File: src/rtl/pll_reset_seq_if.sv
// pll_reset_seq_if
// Bundles the PLL-facing and downstream-facing signals of the PLL reset
// sequencer so they travel as one port.
//   pll_locked  - PLL LOCK output, asynchronous to the sequencer clock
//   pll_rst     - active-high PLL reset
//   sys_rstb    - active-low downstream reset
//   ready       - high while the sequencer is in RUN
//   lost_count  - saturating count of lock losses seen in RUN
//   retry_count - saturating count of lock-wait timeouts
// master: the sequencer side. slave: the PLL / downstream side.
interface pll_reset_seq_if #(
  parameter int CNT_W = 8
);
  logic             pll_locked;
  logic             pll_rst;
  logic             sys_rstb;
  logic             ready;
  logic [CNT_W-1:0] lost_count;
  logic [CNT_W-1:0] retry_count;

  modport master (
    input  pll_locked,
    output pll_rst,
    output sys_rstb,
    output ready,
    output lost_count,
    output retry_count
  );

  modport slave (
    output pll_locked,
    input  pll_rst,
    input  sys_rstb,
    input  ready,
    input  lost_count,
    input  retry_count
  );
endinterface

File: src/rtl/pll_reset_seq.sv
// pll_reset_seq
// Sequences the pixel-clock PLL out of reset in the reference clock domain:
// holds the PLL in reset, waits for lock, requires lock to stay stable for
// LOCK_CYCLES, then releases the downstream reset. Lock loss in RUN or a
// lock-wait timeout re-sequences from HOLD.
//   clk   - reference clock
//   rstb  - asynchronous active-low reset
//   bus   - pll_reset_seq_if.master (pll_locked in; pll_rst, sys_rstb,
//           ready, lost_count, retry_count out)
// All outputs are registered and decoded from the next state, so they
// change on the same edge as the state register.
module pll_reset_seq #(
  parameter int RST_CYCLES     = 16,
  parameter int LOCK_CYCLES    = 1024,
  parameter int TIMEOUT_CYCLES = 65536,
  parameter int SYNC_STAGES    = 2,
  parameter int CNT_W          = 8
) (
  input  logic             clk,
  input  logic             rstb,
  pll_reset_seq_if.master  bus
);

  // The shared cycle counter only ever has to hold N-1 for the largest N.
  localparam int MAX_AB  = (RST_CYCLES > LOCK_CYCLES) ? RST_CYCLES : LOCK_CYCLES;
  localparam int MAX_CYC = (MAX_AB > TIMEOUT_CYCLES) ? MAX_AB : TIMEOUT_CYCLES;
  localparam int CW      = (MAX_CYC > 1) ? $clog2(MAX_CYC) : 1;

  localparam logic [CW-1:0] RST_LAST  = CW'(RST_CYCLES - 1);
  localparam logic [CW-1:0] LOCK_LAST = CW'(LOCK_CYCLES - 1);
  localparam logic [CW-1:0] TO_LAST   = CW'(TIMEOUT_CYCLES - 1);

  typedef enum logic [1:0] {
    HOLD      = 2'd0,
    WAIT_LOCK = 2'd1,
    STABLE    = 2'd2,
    RUN       = 2'd3
  } state_t;

  state_t                 state;
  state_t                 state_nxt;
  logic [CW-1:0]          cyc;
  logic [CW-1:0]          cyc_nxt;
  logic [SYNC_STAGES-1:0] sync_q;
  logic                   lock_s;
  logic                   lost_inc;
  logic                   retry_inc;
  logic                   pll_rst_q;
  logic                   sys_rstb_q;
  logic                   ready_q;
  logic [CNT_W-1:0]       lost_q;
  logic [CNT_W-1:0]       retry_q;

  // Lock synchronizer; only the last stage is visible to the FSM.
  always_ff @(posedge clk or negedge rstb) begin
    if (!rstb) begin
      sync_q <= '0;
    end else begin
      sync_q <= {sync_q[SYNC_STAGES-2:0], bus.pll_locked};
    end
  end

  assign lock_s = sync_q[SYNC_STAGES-1];

  // Next-state logic. The cycle counter restarts on every state change,
  // so a state entered at edge E is left at edge E+N when cyc reaches N-1.
  // In WAIT_LOCK the lock test comes first, so lock beats a same-cycle
  // timeout.
  always_comb begin
    state_nxt = state;
    cyc_nxt   = cyc + 1'b1;
    lost_inc  = 1'b0;
    retry_inc = 1'b0;
    case (state)
      HOLD: begin
        if (cyc == RST_LAST) begin
          state_nxt = WAIT_LOCK;
          cyc_nxt   = '0;
        end
      end
      WAIT_LOCK: begin
        if (lock_s) begin
          state_nxt = STABLE;
          cyc_nxt   = '0;
        end else if (cyc == TO_LAST) begin
          state_nxt = HOLD;
          cyc_nxt   = '0;
          retry_inc = 1'b1;
        end
      end
      STABLE: begin
        if (!lock_s) begin
          state_nxt = WAIT_LOCK;
          cyc_nxt   = '0;
        end else if (cyc == LOCK_LAST) begin
          state_nxt = RUN;
          cyc_nxt   = '0;
        end
      end
      RUN: begin
        cyc_nxt = '0;
        if (!lock_s) begin
          state_nxt = HOLD;
          lost_inc  = 1'b1;
        end
      end
      default: begin
        state_nxt = HOLD;
        cyc_nxt   = '0;
      end
    endcase
  end

  // State, counter and registered outputs. Outputs are decoded from
  // state_nxt so they line up with the state register.
  always_ff @(posedge clk or negedge rstb) begin
    if (!rstb) begin
      state      <= HOLD;
      cyc        <= '0;
      pll_rst_q  <= 1'b1;
      sys_rstb_q <= 1'b0;
      ready_q    <= 1'b0;
      lost_q     <= '0;
      retry_q    <= '0;
    end else begin
      state      <= state_nxt;
      cyc        <= cyc_nxt;
      pll_rst_q  <= (state_nxt == HOLD);
      sys_rstb_q <= (state_nxt == RUN);
      ready_q    <= (state_nxt == RUN);
      if (lost_inc && (lost_q != {CNT_W{1'b1}})) begin
        lost_q <= lost_q + 1'b1;
      end
      if (retry_inc && (retry_q != {CNT_W{1'b1}})) begin
        retry_q <= retry_q + 1'b1;
      end
    end
  end

  assign bus.pll_rst     = pll_rst_q;
  assign bus.sys_rstb    = sys_rstb_q;
  assign bus.ready       = ready_q;
  assign bus.lost_count  = lost_q;
  assign bus.retry_count = retry_q;

endmodule

File: src/flat_wrapper.sv
// flat-port wrapper written by rule: the top's interface ports become plain ports
module pll_reset_seq_flat 
#(
  parameter int RST_CYCLES     = 16,
  parameter int LOCK_CYCLES    = 1024,
  parameter int TIMEOUT_CYCLES = 65536,
  parameter int SYNC_STAGES    = 2,
  parameter int CNT_W          = 8
)
  (clk, rstb, bus_pll_locked, bus_pll_rst, bus_sys_rstb, bus_ready, bus_lost_count, bus_retry_count);
  pll_reset_seq_if #(.CNT_W(CNT_W)) bus_i ();
  input  logic clk;
  input  logic rstb;
  input wire logic [$bits(bus_i.pll_locked)-1:0] bus_pll_locked;
  output wire logic [$bits(bus_i.pll_rst)-1:0] bus_pll_rst;
  output wire logic [$bits(bus_i.sys_rstb)-1:0] bus_sys_rstb;
  output wire logic [$bits(bus_i.ready)-1:0] bus_ready;
  output wire logic [$bits(bus_i.lost_count)-1:0] bus_lost_count;
  output wire logic [$bits(bus_i.retry_count)-1:0] bus_retry_count;
  assign bus_i.pll_locked = bus_pll_locked;
  assign bus_pll_rst = bus_i.pll_rst;
  assign bus_sys_rstb = bus_i.sys_rstb;
  assign bus_ready = bus_i.ready;
  assign bus_lost_count = bus_i.lost_count;
  assign bus_retry_count = bus_i.retry_count;
  pll_reset_seq #(.RST_CYCLES(RST_CYCLES), .LOCK_CYCLES(LOCK_CYCLES), .TIMEOUT_CYCLES(TIMEOUT_CYCLES), .SYNC_STAGES(SYNC_STAGES), .CNT_W(CNT_W)) u_core (.clk(clk), .rstb(rstb), .bus(bus_i));
endmodule
File: config.mk
export PLATFORM = asap7
export DESIGN_NAME = pll_reset_seq_flat
export DESIGN_NICKNAME = d
export VERILOG_FILES = /design/src/rtl/pll_reset_seq_if.sv /design/src/rtl/pll_reset_seq.sv /design/src/flat_wrapper.sv
export SDC_FILE = /design/constraint.sdc
export NUM_CORES = 1
export LEC_CHECK = 0
export BUFFER_PORTS_ARGS = -buffer_cell BUFx4_ASAP7_75t_R
export CORE_AREA = 1.5 1.5 11.7 12.9
export CORNER = BC
export CTS_CLUSTER_SIZE = 12
export DETAILED_ROUTE_END_ITERATION = 8
export DIE_AREA = 0 0 13.2 14.4
export MAX_ROUTING_LAYER = M5
export PLACE_DENSITY = 0.4
export SLEW_MARGIN = 20
export SYNTH_ARGS = -nofsm -noshare
export SYNTH_HDL_FRONTEND = slang
export SYNTH_SLANG_ARGS = --single-unit
File: constraint.sdc
# times in ps, capacitances in fF
create_clock -name clk -period 537 [get_ports clk]
set_input_delay 107.4 -clock clk [delete_from_list [all_inputs] [get_ports clk]]
set_output_delay 107.4 -clock clk [all_outputs]
set_load 5 [all_outputs]
File: asap7_excerpts/config.mk
# Excerpt of asap7/config.mk
# A value set with ?= is a default, which the design's own settings replace.
export DONT_USE_CELLS          = *x1p*_ASAP7* *xp*_ASAP7*
export DONT_USE_CELLS          += SDF* ICG*
export PLACE_DENSITY ?= 0.60
export MIN_ROUTING_LAYER       ?= M2
export MIN_CLK_ROUTING_LAYER   ?= M4
export MAX_ROUTING_LAYER       ?= M7
File: asap7_excerpts/tech.lef
# Excerpt of asap7/lef/asap7_tech_1x_201209.lef
LAYER M1
  TYPE ROUTING ;
  DIRECTION VERTICAL ;
  PITCH 0.036 ;
  WIDTH 0.018 ;
END M1
LAYER M2
  TYPE ROUTING ;
  DIRECTION HORIZONTAL ;
  WIDTH 0.018 ;
  PITCH 0.045 0.036 ;
END M2
LAYER M3
  TYPE ROUTING ;
  DIRECTION VERTICAL ;
  PITCH 0.036 ;
  WIDTH 0.018 ;
END M3
LAYER M4
  TYPE ROUTING ;
  DIRECTION HORIZONTAL ;
  PITCH 0.048 ;
  WIDTH 0.024 ;
END M4
LAYER M5
  TYPE ROUTING ;
  DIRECTION VERTICAL ;
  PITCH 0.048 ;
  WIDTH 0.024 ;
END M5
LAYER M6
  TYPE ROUTING ;
  DIRECTION HORIZONTAL ;
  PITCH 0.064 ;
  WIDTH 0.032 ;
END M6
LAYER M7
  TYPE ROUTING ;
  DIRECTION VERTICAL ;
  PITCH 0.064 ;
  WIDTH 0.032 ;
  TYPE ROUTING ;
  DIRECTION VERTICAL ;
END M7
# Excerpt of asap7/lef/asap7sc7p5t_28_R_1x_220121a.lef
SITE asap7sc7p5t
  CLASS CORE ;
  SIZE 0.054 BY 0.270 ;
END asap7sc7p5t
File: asap7_excerpts/setRC.tcl
# Excerpt of asap7/setRC.tcl
# kohm/um and fF/um, for estimates until the routed wires are extracted.
set_layer_rc -layer M2 -resistance 4.62311E-02 -capacitance 1.84542E-01
set_layer_rc -layer M3 -resistance 3.63251E-02 -capacitance 1.53955E-01
set_layer_rc -layer M4 -resistance 2.03083E-02 -capacitance 1.89434E-01
set_layer_rc -layer M5 -resistance 1.93005E-02 -capacitance 1.71593E-01
set_layer_rc -layer M6 -resistance 1.18619E-02 -capacitance 1.76146E-01
set_layer_rc -layer M7 -resistance 1.25311E-02 -capacitance 1.47030E-01
set_wire_rc -signal -resistance 3.23151E-02 -capacitance 1.73323E-01
set_wire_rc -clock -resistance 5.13971E-02 -capacitance 1.44549E-01
File: asap7_excerpts/cells.lib
/* An excerpt, not the whole library; the values are those that the flow read. Cells: for some kinds
   of gate, the type with the most total area after synthesis. Some cells of the worst setup path
   after layout are included. Some of that path's arcs have their delay table, in full. Where
   several tables fit an arc's edges, the slowest sets its delay; tables that set no delay on this
   path are left out. The other tables are samples, cut to their first index points. All files have
   the units and conditions of the first. Other cells, attributes and tables are omitted. */
/* asap7/lib/NLDM/asap7sc7p5t_INVBUF_RVT_FF_nldm_220122.lib.gz */
library (asap7sc7p5t_INVBUF_RVT_FF_nldm_211120) {
  delay_model : table_lookup;
  capacitive_load_unit (1,ff);
  leakage_power_unit : "1pW";
  time_unit : "1ps";
  voltage_unit : "1V";
  nom_temperature : 0;
  nom_voltage : 0.77;
  operating_conditions (PVT_0P77V_0C) {
    process : 1;
    temperature : 0;
    voltage : 0.77;
  }
  cell (INVx1_ASAP7_75t_R) {
    area : 0.04374;
    leakage_power () {
      value : 32.6162;
    }
    pin (Y) {
      direction : output;
      function : "!A";
    }
    pin (A) {
      direction : input;
      capacitance : 0.683716;
      rise_capacitance : 0.683678;
      fall_capacitance : 0.683716;
    }
  }
}
/* asap7/lib/NLDM/asap7sc7p5t_OA_RVT_FF_nldm_211120.lib.gz */
library (asap7sc7p5t_OA_RVT_FF_nldm_211120) {
  lu_table_template (delay_template_7x7_x1) {
    variable_1 : input_net_transition;
    variable_2 : total_output_net_capacitance;
  }
  cell (OA211x2_ASAP7_75t_R) {
    area : 0.11664;
    pin (Y) {
      direction : output;
      function : "(A1 * B * C) + (A2 * B * C)";
      timing () {
        related_pin : "B";
        timing_sense : positive_unate;
        timing_type : combinational;
        when : "(A1 * A2 * C)";
        cell_fall (delay_template_7x7_x1) {
          index_1 ("5, 10, 20, 40, 80, 160, 320");
          index_2 ("1.44, 2.88, 5.76, 11.52, 23.04, 46.08, 92.16");
          values ( \
            "25.5709, 28.4498, 33.0229, 40.6906, 54.6497, 81.6411, 135.344", \
            "27.1545, 30.0301, 34.6137, 42.2793, 56.2518, 83.2508, 136.919", \
            "30.2822, 33.1619, 37.7473, 45.4664, 59.4371, 86.4662, 140.152", \
            "37.2423, 40.0897, 44.6696, 52.339, 66.1468, 93.1346, 146.809", \
            "48.6831, 51.7503, 56.5542, 64.3494, 78.3568, 105.297, 158.872", \
            "65.2794, 68.6959, 73.9071, 82.1731, 96.3258, 123.216, 176.919", \
            "90.0987, 93.9446, 99.7867, 108.586, 123.282, 150.49, 204.032" \
          );
        }
      }
    }
    pin (A1) {
      direction : input;
      capacitance : 0.541166;
      rise_capacitance : 0.536639;
      fall_capacitance : 0.541166;
    }
    pin (A2) {
      direction : input;
      capacitance : 0.570419;
      rise_capacitance : 0.570067;
      fall_capacitance : 0.570419;
    }
    pin (B) {
      direction : input;
      capacitance : 0.437017;
      rise_capacitance : 0.437017;
      fall_capacitance : 0.430291;
    }
    pin (C) {
      direction : input;
      capacitance : 0.447261;
      rise_capacitance : 0.447261;
      fall_capacitance : 0.439142;
    }
  }
}
/* asap7/lib/NLDM/asap7sc7p5t_SIMPLE_RVT_FF_nldm_211120.lib.gz */
library (asap7sc7p5t_SIMPLE_RVT_FF_nldm_250407) {
  lu_table_template (delay_template_7x7) {
    variable_1 : input_net_transition;
    variable_2 : total_output_net_capacitance;
  }
  power_lut_template (power_template_7x7) {
    variable_1 : input_transition_time;
    variable_2 : total_output_net_capacitance;
  }
  cell (OR3x1_ASAP7_75t_R) {
    area : 0.08748;
    cell_leakage_power : 72.8067;
    leakage_power () {
      value : 72.8067;
    }
    pin (Y) {
      direction : output;
      function : "(A) + (B) + (C)";
      internal_power () {
        related_pin : "C";
        rise_power (power_template_7x7) {
          index_1 ("5, 10");
          index_2 ("0.72, 1.44, 2.88");
          values ( \
            "0.327337, 0.338049, 0.346841", \
            "0.319188, 0.327706, 0.337795" \
          );
        }
      }
    }
    pin (A) {
      direction : input;
      capacitance : 0.653695;
      rise_capacitance : 0.653695;
      fall_capacitance : 0.652467;
    }
    pin (B) {
      direction : input;
      capacitance : 0.613187;
      rise_capacitance : 0.60146;
      fall_capacitance : 0.613187;
    }
    pin (C) {
      direction : input;
      capacitance : 0.646268;
      rise_capacitance : 0.633163;
      fall_capacitance : 0.646268;
    }
  }
  cell (OR4x2_ASAP7_75t_R) {
    area : 0.11664;
    pin (Y) {
      direction : output;
      function : "(A) + (B) + (C) + (D)";
      timing () {
        related_pin : "C";
        timing_sense : positive_unate;
        timing_type : combinational;
        cell_fall (delay_template_7x7) {
          index_1 ("5, 10, 20, 40, 80, 160, 320");
          index_2 ("1.44, 2.88, 5.76, 11.52, 23.04, 46.08, 92.16");
          values ( \
            "31.1404, 34.4198, 39.6615, 48.251, 63.0678, 90.5529, 144.235", \
            "32.0426, 35.3186, 40.5636, 49.1541, 63.989, 91.433, 145.147", \
            "33.772, 37.0467, 42.2917, 50.8846, 65.7045, 93.1941, 146.891", \
            "37.1491, 40.4303, 45.6838, 54.2735, 69.1358, 96.5985, 150.297", \
            "42.4906, 45.891, 51.3268, 60.1022, 75.159, 102.717, 156.422", \
            "51.7701, 55.3121, 60.8943, 69.8834, 85.1029, 112.961, 166.775", \
            "67.8466, 71.6508, 77.6112, 86.9934, 102.537, 130.508, 184.479" \
          );
        }
      }
    }
    pin (A) {
      direction : input;
      capacitance : 0.656953;
      rise_capacitance : 0.656953;
      fall_capacitance : 0.655805;
    }
    pin (B) {
      direction : input;
      capacitance : 0.61397;
      rise_capacitance : 0.602273;
      fall_capacitance : 0.61397;
    }
    pin (C) {
      direction : input;
      capacitance : 0.611683;
      rise_capacitance : 0.599487;
      fall_capacitance : 0.611683;
    }
    pin (D) {
      direction : input;
      capacitance : 0.629715;
      rise_capacitance : 0.616013;
      fall_capacitance : 0.629715;
    }
  }
}
/* asap7/lib/NLDM/asap7sc7p5t_SEQ_RVT_FF_nldm_220123.lib */
library (asap7sc7p5t_SEQ_RVT_FF_nldm_220123) {
  lu_table_template (delay_template_7x7) {
    variable_1 : input_net_transition;
    variable_2 : total_output_net_capacitance;
  }
  power_lut_template (passive_power_template_7x1) {
    variable_1 : input_transition_time;
  }
  cell (DFFASRHQNx1_ASAP7_75t_R) {
    area : 0.37908;
    leakage_power () {
      value : 190.671;
    }
    pin (QN) {
      direction : output;
      function : "IQN";
      timing () {
        related_pin : "CLK";
        timing_sense : non_unate;
        timing_type : rising_edge;
        cell_fall (delay_template_7x7) {
          index_1 ("5, 10, 20, 40, 80, 160, 320");
          index_2 ("0.72, 1.44, 2.88, 5.76, 11.52, 23.04, 46.08");
          values ( \
            "36.5224, 40.4407, 46.7566, 56.3899, 71.9257, 99.6584, 153.253", \
            "38.0546, 41.9779, 48.2945, 57.9249, 73.4601, 101.169, 154.744", \
            "40.8568, 44.7739, 51.0991, 60.73, 76.2625, 103.966, 157.508", \
            "45.0069, 48.9207, 55.2367, 64.8754, 80.4174, 108.155, 161.747", \
            "50.5199, 54.4289, 60.7485, 70.3828, 85.9414, 113.695, 167.257", \
            "57.7569, 61.6462, 67.9493, 77.5765, 93.1119, 120.851, 174.49", \
            "66.8251, 70.6945, 76.9778, 86.5942, 102.135, 129.85, 183.41" \
          );
        }
      }
    }
    pin (CLK) {
      direction : input;
      capacitance : 0.503152;
      rise_capacitance : 0.503152;
      fall_capacitance : 0.502958;
      internal_power () {
        when : "(!D * !RESETN * !SETN * !QN)";
        rise_power (passive_power_template_7x1) {
          index_1 ("5, 10, 20");
          values ( \
            "0.3345, 0.32966, 0.324972" \
          );
        }
      }
    }
    pin (D) {
      direction : input;
      capacitance : 0.623429;
      rise_capacitance : 0.623429;
      fall_capacitance : 0.620511;
    }
    pin (RESETN) {
      direction : input;
      capacitance : 0.802909;
      rise_capacitance : 0.802909;
      fall_capacitance : 0.800303;
    }
    pin (SETN) {
      direction : input;
      capacitance : 1.16446;
      rise_capacitance : 1.16211;
      fall_capacitance : 1.16446;
    }
    ff (IQN,IQNN) {
      clear : "!SETN";
      clocked_on : "CLK";
      next_state : "!D";
      preset : "!RESETN";
    }
  }
}
# The excerpt's cells in the synthesized netlist
[synth_cell_usage]
columns = ["cell_type", "n", "area_um2"]
rows = [
  ["DFFASRHQNx1", 38, 14.405],
  ["OR3x1", 15, 1.312],
  ["INVx1", 24, 1.050],
  ["OA211x2", 3, 0.350],
  ["OR4x2", 1, 0.117],
  ["other types (26)", 94, 10.512],
  ["all cells", 175, 27.746],
]

# Worst setup path after layout, arc by arc
# Loads are pin plus wire capacitance. Wire resistance can move a delay away from a plain table lookup.
[layout_launch]
path_type = "register to register"
launch_clk_at_ps = 41.5
[layout_path_arcs]
columns = ["cell_type", "arc", "edge_in_out", "wire_delay_in_ps", "in_slew_ps", "fanout", "output_load_fF", "arc_delay_ps"]
rows = [
  ["DFFASRHQNx1", "CLK->QN", "rise->fall", 0.0, 15.9, 5, 4.84, 56.3],
  ["OR5x1", "E->Y", "fall->fall", 0.3, 38.3, 7, 6.01, 53.2],
  ["OR4x2", "C->Y", "fall->fall", 0.5, 39.2, 5, 3.93, 42.1],
  ["OA211x2", "A1->Y", "fall->fall", 0.4, 19.5, 4, 2.93, 28.2],
  ["OR3x2", "C->Y", "fall->fall", 0.1, 15.1, 15, 13.31, 43.0],
  ["OA211x2", "B->Y", "fall->fall", 1.0, 42.1, 1, 0.69, 36.3],
]
[layout_path_end]
t_arrival_ps = 303.0
required_ps = 575.4
path_slack_ps = 272.4

==> run summary <==
Status: complete, no violations
Share of cells above drive strength 1: 31.22%
First-pass GRT wire length: 796 um
GPL Wtd Cong: 0.5283
Yosys top cell area share: 51.92%
Fillers: 558
Placed wire-length estimate: 359 um
Placed cell count: 311
Worst-margin pin slew: 76.11 ps
Reg clk slew, reported paths: 16 ps
Arr. time, crit path: 303 ps
R2R setup slack: 272 ps
Top post-synthesis cells by area: DFFASRHQNx1, OR3x1, INVx1
Die ar.: 190.1 um^2
Critical path origin: u_core.cyc[0]
Area leader, netlist: DFFASRHQNx1
Syn avg cell area: 0.1585 um^2
Post-CTS setup buffers: 0
CP endpoint kind: flop
Skew-Pair Late Insertion Delay: 43 ps
Pwr per Cell Area: 8088 mW/mm^2
Critical path type: flop to flop
H-Tree Depth: 2
VDD IR max: 2.251 mV
Count leader, synth: DFFASRHQNx1
Seq/Total Area, Yosys: 51.92%
Num ports: 22
Final hold viol count: 0
Via Count: 1,690
Ys flop type: DFFASRHQNx1
Worst Reg2Reg Path Length in Cells: 5
Vert. Die Dim: 14.40 um
Number of global-route vias before repair: 1,578
Final core utilization: 30.64%
Peak fanout along the critical path: 15
Wire per inst: 1.530 um
Resize count post-CTS: 0
Drt drc: 0
Top cells by count, synth: DFFASRHQNx1, INVx1, OR3x1, NAND2x1, OAI21x1
Mapped cell area: 27.75 um^2
Min-delay src: u_core.sync_q[0]
Max-slew violations: 0
Hold depth: 1
Mapped Cells: 175
Final setup fails: 0
Crit Reg-Reg Startpoint: u_core.cyc[0]
Largest net degree at the start of global routing: 39
Final nets: 239
Pre-CTS setup slack: 273.2 ps
Final ANT Viol Nets: 0
Vias per cell: 5.298
Required @ worst endpoint: 575 ps
Row count: 41
Root buffer cell: BUFx4
Layout area overhead: 24.12%
Die span in x: 13.20 um
DRT Wirelength: 488 um
Port Buffers: 21
Slew headroom: 76.21%
Antenna cells: 0
Post-synthesis register bit count: 38
M4 routed wirelength: 30 um
Fmax: 3780 MHz
Initial core utilization: 24.69%
P_leak: 16.84 nW
Core box area: 112.4 um^2
Initial drt markers: 59
CTS Buffer Depth: 2
Final period util: 49.27%
Setup WS post-layout: 272.4 ps
MaxCap Viol Count: 0
WL M2: 201 um
Minimum clock period: 264.6 ps
GRT Overall Usage: 4.233%
WL M3: 239 um
Worst Hold Class: flop to flop
Non-Filler Instances: 319
Clk_skew: 3.505 ps
Post-synth cell types: 31
Setup TNS: 0 ps
Critical register-to-register path endpoint: u_core.cyc[15]
CTS tree: built
Yosys warns: 1
Hold Buf Count CTS: 0
Total clock buffers created by CTS: 5
Async SR Flop Fraction: 100.0%
Sinks on Clock Net: 38
WHS Endpoint: u_core.sync_q[1]
RSZ-0062 raised after global routing: no
Startpoint class of the critical path: flop
GRT overflow: 0
DRT Pass-1 Iters: 3
-- power by group --
part / total (mW) / internal (mW) / switching (mW)
Sequential: 0.108 / 0.0904 / 0.0174
Clock: 0.0808 / 0.0455 / 0.0353
Combinational: 0.0899 / 0.0490 / 0.0409
-- area by class of cell --
cell class | count | area [um^2] | area share (%)
inverter | 24 | 1.050 | 3.048
tap | 82 | 2.391 | 6.943
tie | 38 | 1.662 | 4.826
multi-input combinational | 108 | 11.80 | 34.25
clock buffer | 8 | 0.9914 | 2.879
sequential | 38 | 14.41 | 41.83
timing repair buffer | 21 | 2.143 | 6.224
-- worst max-delay path, stage by stage (launching register included) --
cell	delay (ps)
DFFASRHQNx1	56
OR5x1	53
OR4x2	42
OA211x2	28
OR3x2	43
OA211x2	36
-- worst max path at each step --
stage,end,depth (start not counted)
floorplan,u_core.cyc[1],7
global placement,u_core.cyc[15],5
detailed placement,u_core.cyc[15],5
CTS,u_core.cyc[15],5
global route,u_core.cyc[15],5
finish,u_core.cyc[15],5
-- registers in the layout, indices dropped and copies added (netlist names) --
register and cells:
u_core.bus.lost_count 8, u_core.cyc 16, u_core.state 2, u_core.sync_q 2, u_core.bus.retry_count 8, u_core.bus.sys_rstb 1, u_core.bus.pll_rst 1
-- stage by stage --
step / hold slack, ps / power [mW] / instance area [um^2]
final: 31.21 / 0.2785 / 34.44
after global routing: 32.03 / 0.2891 / 34.44
after detailed placement: 31.31 / 0.2002 / 33.45
after CTS: 31.56 / 0.2819 / 34.44
after floorplan: 30.83 / 0.1862 / 29.36
after global placement: 31.36 / 0.2002 / 33.45
-- layer usage --
metal	vias up	share of wire, %	global-route usage, %
M1	666	-	-
M2	946	41	7.183
M3	60	49	5.992
M4	18	6.1	1.394
M5	0	3.5	1.436
M6	0	0	-
M7	-	0	-
-- placed cells by master, fill, tap and decap left out, types with 2 or more instances in the layout --
master and count:
AND2x2 6, AND2x4 4, AND3x1 4, AND3x2 6, AND4x1 3, AO21x1 2
BUFx4 26, DFFASRHQNx1 38, INVx1 24, NAND2x1 12, NOR2x1 4, OA211x2 3
OA21x2 3, OAI21x1 9, OR2x4 2, OR3x1 15, OR3x2 3, OR3x4 5
OR4x1 6, OR5x1 4, TIEHIx1 38, XNOR2x1 2, XNOR2x2 6, XOR2x2 4
-- logic make-up after synthesis --
kind of cell | Yosys count | synth area share, %
compound gates | 18 | 7.199
xor+xnor | 12 | 7.042
buf+inv | 28 | 5.413
flops | 38 | 51.92
other cells | 1 | 0.1576
simple gates | 78 | 28.27
(Power assumes the default switching activity.)
